$ cat config.mk
export PLATFORM = ihp-sg13g2
export DESIGN_NAME = stepper_move_ctrl
export DESIGN_NICKNAME = d
export VERILOG_FILES = /design/src/rtl/stepper_ctrl_pkg.sv /design/src/rtl/step_prescaler.sv /design/src/rtl/stepper_move_ctrl.sv
export SDC_FILE = /design/constraint.sdc
export NUM_CORES = 1
export LEC_CHECK = 0
export BUFFER_PORTS_ARGS = -buffer_cell sg13g2_buf_1
export CAP_MARGIN = 20
export CORE_ASPECT_RATIO = 1.1
export CORE_MARGIN = 20
export CORE_UTILIZATION = 45
export CTS_BUF_LIST = sg13g2_buf_2 sg13g2_buf_4 sg13g2_buf_8
export DETAILED_ROUTE_END_ITERATION = 7
export HOLD_SLACK_MARGIN = 0.08
export PLACE_DENSITY = 0.76
export SKIP_LAST_GASP = 1
export SLEW_MARGIN = 40
export SYNTH_ARGS = -nofsm -noshare
export SYNTH_HDL_FRONTEND = slang
export SYNTH_HIERARCHICAL = 1
export SYNTH_SLANG_ARGS = --single-unit
$ cat constraint.sdc
create_clock -name clk -period 3.1 [get_ports clk]
set_input_delay 0.31 -clock clk [delete_from_list [all_inputs] [get_ports clk]]
set_output_delay 0.31 -clock clk [all_outputs]
set_load 0.01 [all_outputs]
$ cat src/rtl/stepper_ctrl_pkg.sv
// Shared definitions for the stepper move controller: one-hot state encoding,
// default parameter values and a small elaboration-time helper.
// Ports: none (package). Optional position counter is gated by STEPPER_POS_EN.
package stepper_ctrl_pkg;

  localparam int DEF_STEP_W     = 16;
  localparam int DEF_DIV_CYC    = 50000;
  localparam int DEF_SETTLE_CYC = 4;
  localparam int DEF_HOLD_CYC   = 1000;
  localparam int DEF_POS_W      = 24;

  // One-hot controller states.
  typedef enum logic [3:0] {
    ST_IDLE   = 4'b0001,
    ST_SETTLE = 4'b0010,
    ST_RUN    = 4'b0100,
    ST_HOLD   = 4'b1000
  } state_e;

  // Largest of three cycle counts; sizes the shared timing counter.
  function automatic int max3(input int a, input int b, input int c);
    int m;
    m = (a > b) ? a : b;
    return (m > c) ? m : c;
  endfunction

endpackage

$ cat src/rtl/step_prescaler.sv
// Purpose : shared cycle counter with a programmable terminal value (load_i),
//           used for settle, step-rate and holding-torque timing.
// Latency : tc_o/near_tc_o are decoded from the counter register (same cycle).
// Backpressure: none; clr_i wins over en_i, counter wraps to 0 at terminal.
// Ports   : clk, rst (async high), clr_i, en_i, load_i[CNT_W] (terminal value),
//           tc_o (count == load), near_tc_o (count == load-1, terminal next cycle).
module step_prescaler #(
  parameter int CNT_W = 16
) (
  input  logic             clk,
  input  logic             rst,
  input  logic             clr_i,
  input  logic             en_i,
  input  logic [CNT_W-1:0] load_i,
  output logic             tc_o,
  output logic             near_tc_o
);

  logic [CNT_W-1:0] cnt_q;
  logic [CNT_W-1:0] cnt_d;

  assign tc_o = (cnt_q == load_i);
  // Lookahead lets the owner register a pulse that lands on the terminal cycle.
  assign near_tc_o = ((cnt_q + CNT_W'(1)) == load_i);

  always_comb begin
    cnt_d = cnt_q;
    if (clr_i) begin
      cnt_d = '0;
    end else if (en_i) begin
      cnt_d = tc_o ? '0 : cnt_q + CNT_W'(1);
    end
  end

  always_ff @(posedge clk or posedge rst) begin
    if (rst) begin
      cnt_q <= '0;
    end else begin
      cnt_q <= cnt_d;
    end
  end

endmodule

$ cat src/rtl/stepper_move_ctrl.sv
// Purpose : per-joint move sequencer driving a phase-sequencing stepper
//           (onoff, cwccw, fushs, one-cycle step_en) with settle, rate, hold, abort.
// Latency : all outputs registered; first step_en DIV_CYC cycles into RUN,
//           done one cycle after HOLD expires (or the cycle after a null-move accept).
// Backpressure: cmd_ready high only in IDLE; cmd_valid while busy is dropped.
// Ports   : clk, rst (async high); cmd_valid/cmd_ready/cmd_steps/cmd_dir/cmd_half;
//           abort; step_en, cwccw, fushs, onoff, busy, done, aborted,
//           steps_left[STEP_W], position[POS_W].
// Config  : define STEPPER_POS_EN to build the signed position counter;
//           otherwise position is tied to 0.
module stepper_move_ctrl
  import stepper_ctrl_pkg::*;
#(
  parameter int STEP_W     = DEF_STEP_W,
  parameter int DIV_CYC    = DEF_DIV_CYC,
  parameter int SETTLE_CYC = DEF_SETTLE_CYC,
  parameter int HOLD_CYC   = DEF_HOLD_CYC,
  parameter int POS_W      = DEF_POS_W
) (
  input  logic              clk,
  input  logic              rst,
  input  logic              cmd_valid,
  output logic              cmd_ready,
  input  logic [STEP_W-1:0] cmd_steps,
  input  logic              cmd_dir,
  input  logic              cmd_half,
  input  logic              abort,
  output logic              step_en,
  output logic              cwccw,
  output logic              fushs,
  output logic              onoff,
  output logic              busy,
  output logic              done,
  output logic              aborted,
  output logic [STEP_W-1:0] steps_left,
  output logic [POS_W-1:0]  position
);

  localparam int MAX_CYC = max3(DIV_CYC, SETTLE_CYC, HOLD_CYC);
  localparam int CNT_W   = $clog2(MAX_CYC + 1);

  localparam logic [CNT_W-1:0] DIV_LD    = CNT_W'(DIV_CYC - 1);
  localparam logic [CNT_W-1:0] SETTLE_LD = CNT_W'(SETTLE_CYC - 1);
  localparam logic [CNT_W-1:0] HOLD_LD   = CNT_W'(HOLD_CYC - 1);

  state_e state_q;
  state_e state_d;

  logic              step_en_q;
  logic              cwccw_q;
  logic              fushs_q;
  logic              onoff_q;
  logic              busy_q;
  logic              cmd_ready_q;
  logic              done_q;
  logic              done_d;
  logic              aborted_q;
  logic [STEP_W-1:0] steps_left_q;

  logic              accept;
  logic              fire;
  logic              abort_hit;
  logic              pre_clr;
  logic              pre_tc;
  logic              pre_near;
  logic [CNT_W-1:0]  pre_load;

  // ---------------------------------------------------------------------------
  // Shared timing counter: terminal value follows the current state and the
  // count restarts from 0 on every state change.
  // ---------------------------------------------------------------------------
  always_comb begin
    pre_load = HOLD_LD;
    if (state_q == ST_RUN) begin
      pre_load = DIV_LD;
    end else if (state_q == ST_SETTLE) begin
      pre_load = SETTLE_LD;
    end
  end

  assign pre_clr = (state_d != state_q);

  step_prescaler #(
    .CNT_W (CNT_W)
  ) u_prescaler (
    .clk       (clk),
    .rst       (rst),
    .clr_i     (pre_clr),
    .en_i      (busy_q),
    .load_i    (pre_load),
    .tc_o      (pre_tc),
    .near_tc_o (pre_near)
  );

  // ---------------------------------------------------------------------------
  // Next-state logic.
  // step_en is a registered output, so the step is decided in the cycle before
  // the prescaler terminal count and the pulse lands on the terminal cycle.
  // An abort sampled on that deciding cycle suppresses the step entirely.
  // ---------------------------------------------------------------------------
  always_comb begin
    state_d   = state_q;
    accept    = 1'b0;
    fire      = 1'b0;
    abort_hit = 1'b0;
    done_d    = 1'b0;

    unique case (state_q)
      ST_IDLE: begin
        if (cmd_valid && cmd_ready_q) begin
          accept = 1'b1;
          if (cmd_steps == '0) begin
            done_d = 1'b1;
          end else begin
            state_d = ST_SETTLE;
          end
        end
      end

      ST_SETTLE: begin
        if (abort) begin
          abort_hit = 1'b1;
          state_d   = ST_HOLD;
        end else if (pre_tc) begin
          state_d = ST_RUN;
        end
      end

      ST_RUN: begin
        if (abort) begin
          abort_hit = 1'b1;
          state_d   = ST_HOLD;
        end else begin
          fire = pre_near && (steps_left_q != '0);
          // Leave only once the final pulse has been presented.
          if (step_en_q && (steps_left_q == '0)) begin
            state_d = ST_HOLD;
          end
        end
      end

      ST_HOLD: begin
        if (pre_tc) begin
          state_d = ST_IDLE;
          done_d  = 1'b1;
        end
      end

      default: begin
        state_d = ST_IDLE;
      end
    endcase
  end

  // ---------------------------------------------------------------------------
  // State and output registers.
  // ---------------------------------------------------------------------------
  always_ff @(posedge clk or posedge rst) begin
    if (rst) begin
      state_q      <= ST_IDLE;
      step_en_q    <= 1'b0;
      cwccw_q      <= 1'b0;
      fushs_q      <= 1'b0;
      onoff_q      <= 1'b0;
      busy_q       <= 1'b0;
      cmd_ready_q  <= 1'b1;
      done_q       <= 1'b0;
      aborted_q    <= 1'b0;
      steps_left_q <= '0;
    end else begin
      state_q     <= state_d;
      step_en_q   <= fire;
      onoff_q     <= (state_d != ST_IDLE);
      busy_q      <= (state_d != ST_IDLE);
      cmd_ready_q <= (state_d == ST_IDLE);
      done_q      <= done_d;

      // Direction and mode are only written on accept, so they stay frozen
      // for the whole move.
      if (accept) begin
        cwccw_q      <= cmd_dir;
        fushs_q      <= cmd_half;
        steps_left_q <= cmd_steps;
        aborted_q    <= 1'b0;
      end else begin
        if (fire) begin
          steps_left_q <= steps_left_q - STEP_W'(1);
        end
        if (abort_hit) begin
          aborted_q <= 1'b1;
        end
      end
    end
  end

  assign step_en    = step_en_q;
  assign cwccw      = cwccw_q;
  assign fushs      = fushs_q;
  assign onoff      = onoff_q;
  assign busy       = busy_q;
  assign cmd_ready  = cmd_ready_q;
  assign done       = done_q;
  assign aborted    = aborted_q;
  assign steps_left = steps_left_q;

  // ---------------------------------------------------------------------------
  // Absolute position, in whatever unit (full or half step) each move used.
  // Updated on the same edge as the step pulse; survives aborts and new moves.
  // ---------------------------------------------------------------------------
`ifdef STEPPER_POS_EN
  logic [POS_W-1:0] pos_q;
  logic [POS_W-1:0] pos_d;

  always_comb begin
    pos_d = pos_q;
    if (fire) begin
      pos_d = cwccw_q ? pos_q + POS_W'(1) : pos_q - POS_W'(1);
    end
  end

  always_ff @(posedge clk or posedge rst) begin
    if (rst) begin
      pos_q <= '0;
    end else begin
      pos_q <= pos_d;
    end
  end

  assign position = pos_q;
`else
  assign position = '0;
`endif

endmodule

Word-level counts from Yosys, hierarchy flattened:

Cells that the tools add are included.

* output and inout port bits: 48
* word-level logic and storage cells: 58
* flip-flop bits (word level): 43
* input bits: 22

* reduce and logical (&&, ||, !) cells: 10
* add/subtract/negate cells: 2
* eq/ne operators: 9
* muxes and demuxes: 27

Operator list (number)
* two-way mux 16 bit: 6
* equality test 16 bit: 2
* zero test 16 bit: 2
* two-way mux 4 bit: 7
* adder 16 x 1 -> 16 bit (second input constant): 1
* one-hot mux 4 bit (4 select lines): 1
* nonzero test 16 bit: 1
* subtractor 16 x 1 -> 16 bit (second input constant): 1
* two-way mux 1 bit: 11
* two-way mux 10 bit: 1
* equality test 4 x 1 -> 1 bit (second input constant): 2
* nonzero test 2 bit: 3
* equality test 4 x 2 -> 1 bit (second input constant): 1
* equality test 4 x 3 -> 1 bit (second input constant): 1
* equality test 4 bit (second input constant): 1
* inequality test 4 x 1 -> 1 bit (second input constant): 1
* inequality test 4 bit: 1
* logical AND 1 bit: 3
* one-hot mux 1 bit (2 select lines): 1
* OR reduction 2 bit: 1

Longest topological paths before layout:

* depth after elaboration: 9
* gate-level depth with buffers: 17
* depth with buffers taken out: 16

Cells and area by module:

The synthesis kept the hierarchy.

By module, submodules not included
* stepper_move_ctrl: area each 2862.9 sq um, seq. area each 1273.7 sq um, cells each 198, times used 1
* step_prescaler: area each 2436.6 sq um, seq. area each 783.8 sq um, cells each 176, times used 1

Least setup slack after synthesis:

OpenSTA, ideal clock, no wires.

* path kind: register -> register
* start: register state_q[1]
* end: register steps_left_q[13] (netlist: steps_left[13])
* arrival time: 2.052 ns
* library setup time: 0.128 ns
* slack: 0.920 ns
* clock period less this slack: 2.180 ns
* cell stages (with the launch flop): 15
* required time: 2.972 ns
* buffers on the path: 1
* cells stage by stage: dfrbpq_1 or2_1 buf_4 nor2_1 xnor2_1 mux2_1 mux2_1 nor4_1 nand4_1 a221oi_1 nand2b_1 nor3_2 nand4_1 xor2_1 o21ai_1

* elaborated cells between the ends (all ways): 12
* classes of those cells: 4 x eq/ne; 6 x mux; 2 x reduce/logical

RTL lines
* from (decl): RTL line stepper_move_ctrl.sv:46 `state_e state_q;`
* from (signal assigned): RTL line stepper_move_ctrl.sv:171 `state_q <= state_d;`
* equality test 4 x 3 -> 1 bit: RTL line stepper_move_ctrl.sv:74 `if (state_q == ST_RUN) begin`
* two-way mux 16 bit: RTL line stepper_move_ctrl.sv:74
* named net pre_load[14]: RTL line stepper_move_ctrl.sv:66 `logic [CNT_W-1:0] pre_load;`
* equality test 16 bit: RTL line step_prescaler.sv:24 `assign near_tc_o = ((cnt_q + CNT_W'(1)) == load_i);`
* named net pre_near: RTL line stepper_move_ctrl.sv:65 `logic pre_near;`
* logical AND 1 bit: RTL line stepper_move_ctrl.sv:134 `fire = pre_near && (steps_left_q != '0);`
* two-way mux 1 bit: RTL line stepper_move_ctrl.sv:130 `if (abort) begin`
* two-way mux 1 bit: RTL line stepper_move_ctrl.sv:108 `unique case (state_q)`
* nonzero test 2 bit (no line)
* to (signal assigned): RTL line stepper_move_ctrl.sv:183 `steps_left_q <= cmd_steps;`
* to (signal assigned): RTL line stepper_move_ctrl.sv:187 `steps_left_q <= steps_left_q - STEP_W'(1);`
* to (decl): RTL line stepper_move_ctrl.sv:58 `logic [STEP_W-1:0] steps_left_q;`

The timed path passes the listed nets, and every way through them passes these cells.
A chain may end at the register's enable or synchronous reset.

Worst setup path after layout:

* start: register state_q[2]
* end: register steps_left_q[14] (netlist: steps_left[14])

The elaborated chain is that of the path after synthesis.

==> results.cfg <==
[finish]
antennaDiodeCount = 0
nets = 472
drive_above_1_share = 0.0286
nFillCells = 704
area_delta_synth_final_pct = 11.5
final_cell_area_um2 = 5910
final_cells = 454

[place]
place_area_um2 = 5740
io_buffers = 45
gp_congestion = 0.550
dp_hpwl_um = 9050
dpl.cell_count = 439

[run]
drv_cap = 0

[timing]
rsz0062_at_grt = false
final_hold_viol_count = 0
period_share = 0.863
drv_fanout = 0
fin_setup_tns_ns = 0
drv_slew = 0
period_minus_slack_ns = 2.68
relSlewSlack = 0.829
setup_viol = 0
fin_skew_ns = 0.0109
holdWs_ns = 0.256
max_clock_freq_mhz = 374
worst_slew_pin_slew_ns = 0.429

[global_routing]
grt_pass1_vias = 2711
overflow = 0
grt_usage = 0.0709
grt_pass1_wl_um = 17800
grt_max_degree = 9
antenna_found_initial = 0

[synth]
netlist_area_um2 = 5300
synthTopCellsByCount = dfrbpq_1, buf_1, nor2_1, nand2_1, o21ai_1
ys_warn_count = 4
yosysUniqueCellTypes = 34
synth_cells = 374
synth_most_common_cell = dfrbpq_1
ys_seq_elements = 42
synth-seq-area-share = 0.388
yosys.area.top_type = dfrbpq_1
synth_top_cell_area_share = 0.388
ys.flop_type = dfrbpq_1
synth.area.top_cells = dfrbpq_1, buf_1, xnor2_1
syn_avg_cell_area_um2 = 14.2

[cts]
cts_buffers = 9
cts.clk_slew.worst_paths_ns = 0.05
cts_buffer_depth = 2
cts_resized = 0
tritoncts = done
clock-root-buffer = buf_4
worst_skew_pair.late_latency_ns = 0.23
cts_hold_buf = 0
cts_num_sinks = 42
ctsHtreeMaxLevel = 3
post-cts-setup-buffer-count = 0

[floorplan]
core-area_um2 = 11300
io_pins = 70
taps = 0
die-width_um = 143
initial_utilization = 0.468
rows = 29
dieArea_um2 = 22100
die_h_um = 154

[power_and_ir_drop]
powerDensity_nw_per_um2 = 308
peakVddDrop_v = 0.00540
cellLeakagePower_nw = 347
power_mw = 1.82

[setup_path]
cp_max_fo = 8
required_ns = 3.20
worstPathCellList = nand2_1 -> nor2_1 -> xnor2_1 -> mux2_1 -> mux2_1 -> nor4_1 -> nand4_1 -> a221oi_1 -> nand2b_1 -> nor3_2 -> buf_1 -> nand4_1 -> a221oi_1 -> a21oi_1
critPathLaunchType = flip-flop
slowest_delay_ns = 0.30
worstSetupPathType = flip-flop to flip-flop
setup.worst_path.end_class = flip-flop
r2r_slack_ns = 0.42
crit_path_top_delay_cell = nor2_1
cp_data_arrival_time_ns = 2.78

[detailed_routing]
ant_nets = 0
vias_per_cell = 6.04
routedWlPerCell_um = 24.6
routed_wirelength_um = 11200
dr.pass1.iters = 4
route.detailed.drc = 0
drtIter0Drc = 258
vias = 2743

[run_status]
outcome = complete, no violations

[worst_hold_path]
hold_path_class = input port to flip-flop
path summary, 6_finish.rpt:
kind | start | end | depth (start not counted)
setup / recovery | state_q[2]$_DFF_PP0_ | steps_left[14]$_DFFE_PP0P_ | 14
hold / removal | cmd_steps[3] | steps_left[3]$_DFFE_PP0P_ | 3
setup reg to reg | state_q[2]$_DFF_PP0_ | steps_left[14]$_DFFE_PP0P_ | 14
hold reg to reg | aborted$_DFFE_PP0P_ | aborted$_DFFE_PP0P_ | 2
max in group asynchronous | rst | steps_left[1]$_DFFE_PP0P_ | 4
min in group asynchronous | rst | u_prescaler/cnt_q[5]$_DFFE_PP0P_ | 2
cells in the final DEF, fill, tap and decap left out:
cell and count:
a21o_1 6, a21oi_1 20, a221oi_1 5, a22oi_1 11
and2_1 13, and3_1 3, and4_1 5, buf_1 59
buf_4 9, dfrbpq_1 42, inv_1 28, mux2_1 6
nand2_1 25, nand2b_1 7, nand3_1 13, nand3b_1 9
nand4_1 16, nor2_1 32, nor2_2 1, nor2b_1 12
nor3_1 8, nor3_2 1, nor4_1 11, nor4_2 2
o21ai_1 24, or2_1 6, or3_1 2, or4_1 1
tiehi 4, tielo 42, xnor2_1 17, xor2_1 14
cell families after synthesis:
family                 after synthesis  synth area share
AO/OA/AOI/OAI                       66             0.126
XOR/XNOR                            31            0.0849
buffers and inverters               60            0.0798
flip-flops                          42             0.388
multiplexers                         6            0.0205
other                                2           0.00274
AND/OR/NAND/NOR                    167             0.298
per-stage QoR:
| step | utilization | setup slack, ns |
|---|---|---|
| final | 0.522 | 0.423 |
| after floorplan | - | 0.920 |
| after CTS | 0.522 | 0.455 |
| after global routing | 0.522 | 0.178 |
| after global placement | 0.508 | 0.622 |
| after detailed placement | 0.508 | 0.474 |
metal layers:
metal	wire length, um	GRT usage	up-vias
Metal5	20	0	-
Metal4	554	0.00207	4
Metal3	4330	0.0982	107
Metal2	6260	0.193	1206
Metal1	-	-	1426
registers in the layout, summed over array words and instances (netlist names):
| register | count |
|---|---|
| aborted | 1 |
| busy | 1 |
| cwccw | 1 |
| done | 1 |
| fushs | 1 |
| state_q | 4 |
| step_en | 1 |
| steps_left | 16 |
| u_prescaler/cnt_q | 16 |
critical path: cells and delay by family, from the launching register on:
kind / cells / cell delay [ns]
AO/OA/AOI/OAI: 3 / 0.39
flip-flops: 1 / 0.25
multiplexers: 2 / 0.32
AND/OR/NAND/NOR: 7 / 1.22
XOR/XNOR: 1 / 0.20
buffers and inverters: 1 / 0.19
where the power goes:
group | total [mW] | switching [mW] | internal, mW
logic | 0.536 | 0.317 | 0.218
clock network | 0.242 | 0.129 | 0.113
registers | 1.04 | 0.109 | 0.934
total | 1.82 | 0.556 | 1.26
cell type report:
cell class,instances,area [um2],area share
clock buffers,9,131,0.0221
clock inverters,6,32.7,0.00553
inverters,22,120,0.0203
multi-input cells,270,2810,0.475
flip-flops and latches,42,2060,0.348
tie cells,46,334,0.0565
repair buffers,59,428,0.0725
No activity file was read; power rests on OpenSTA's default activity.
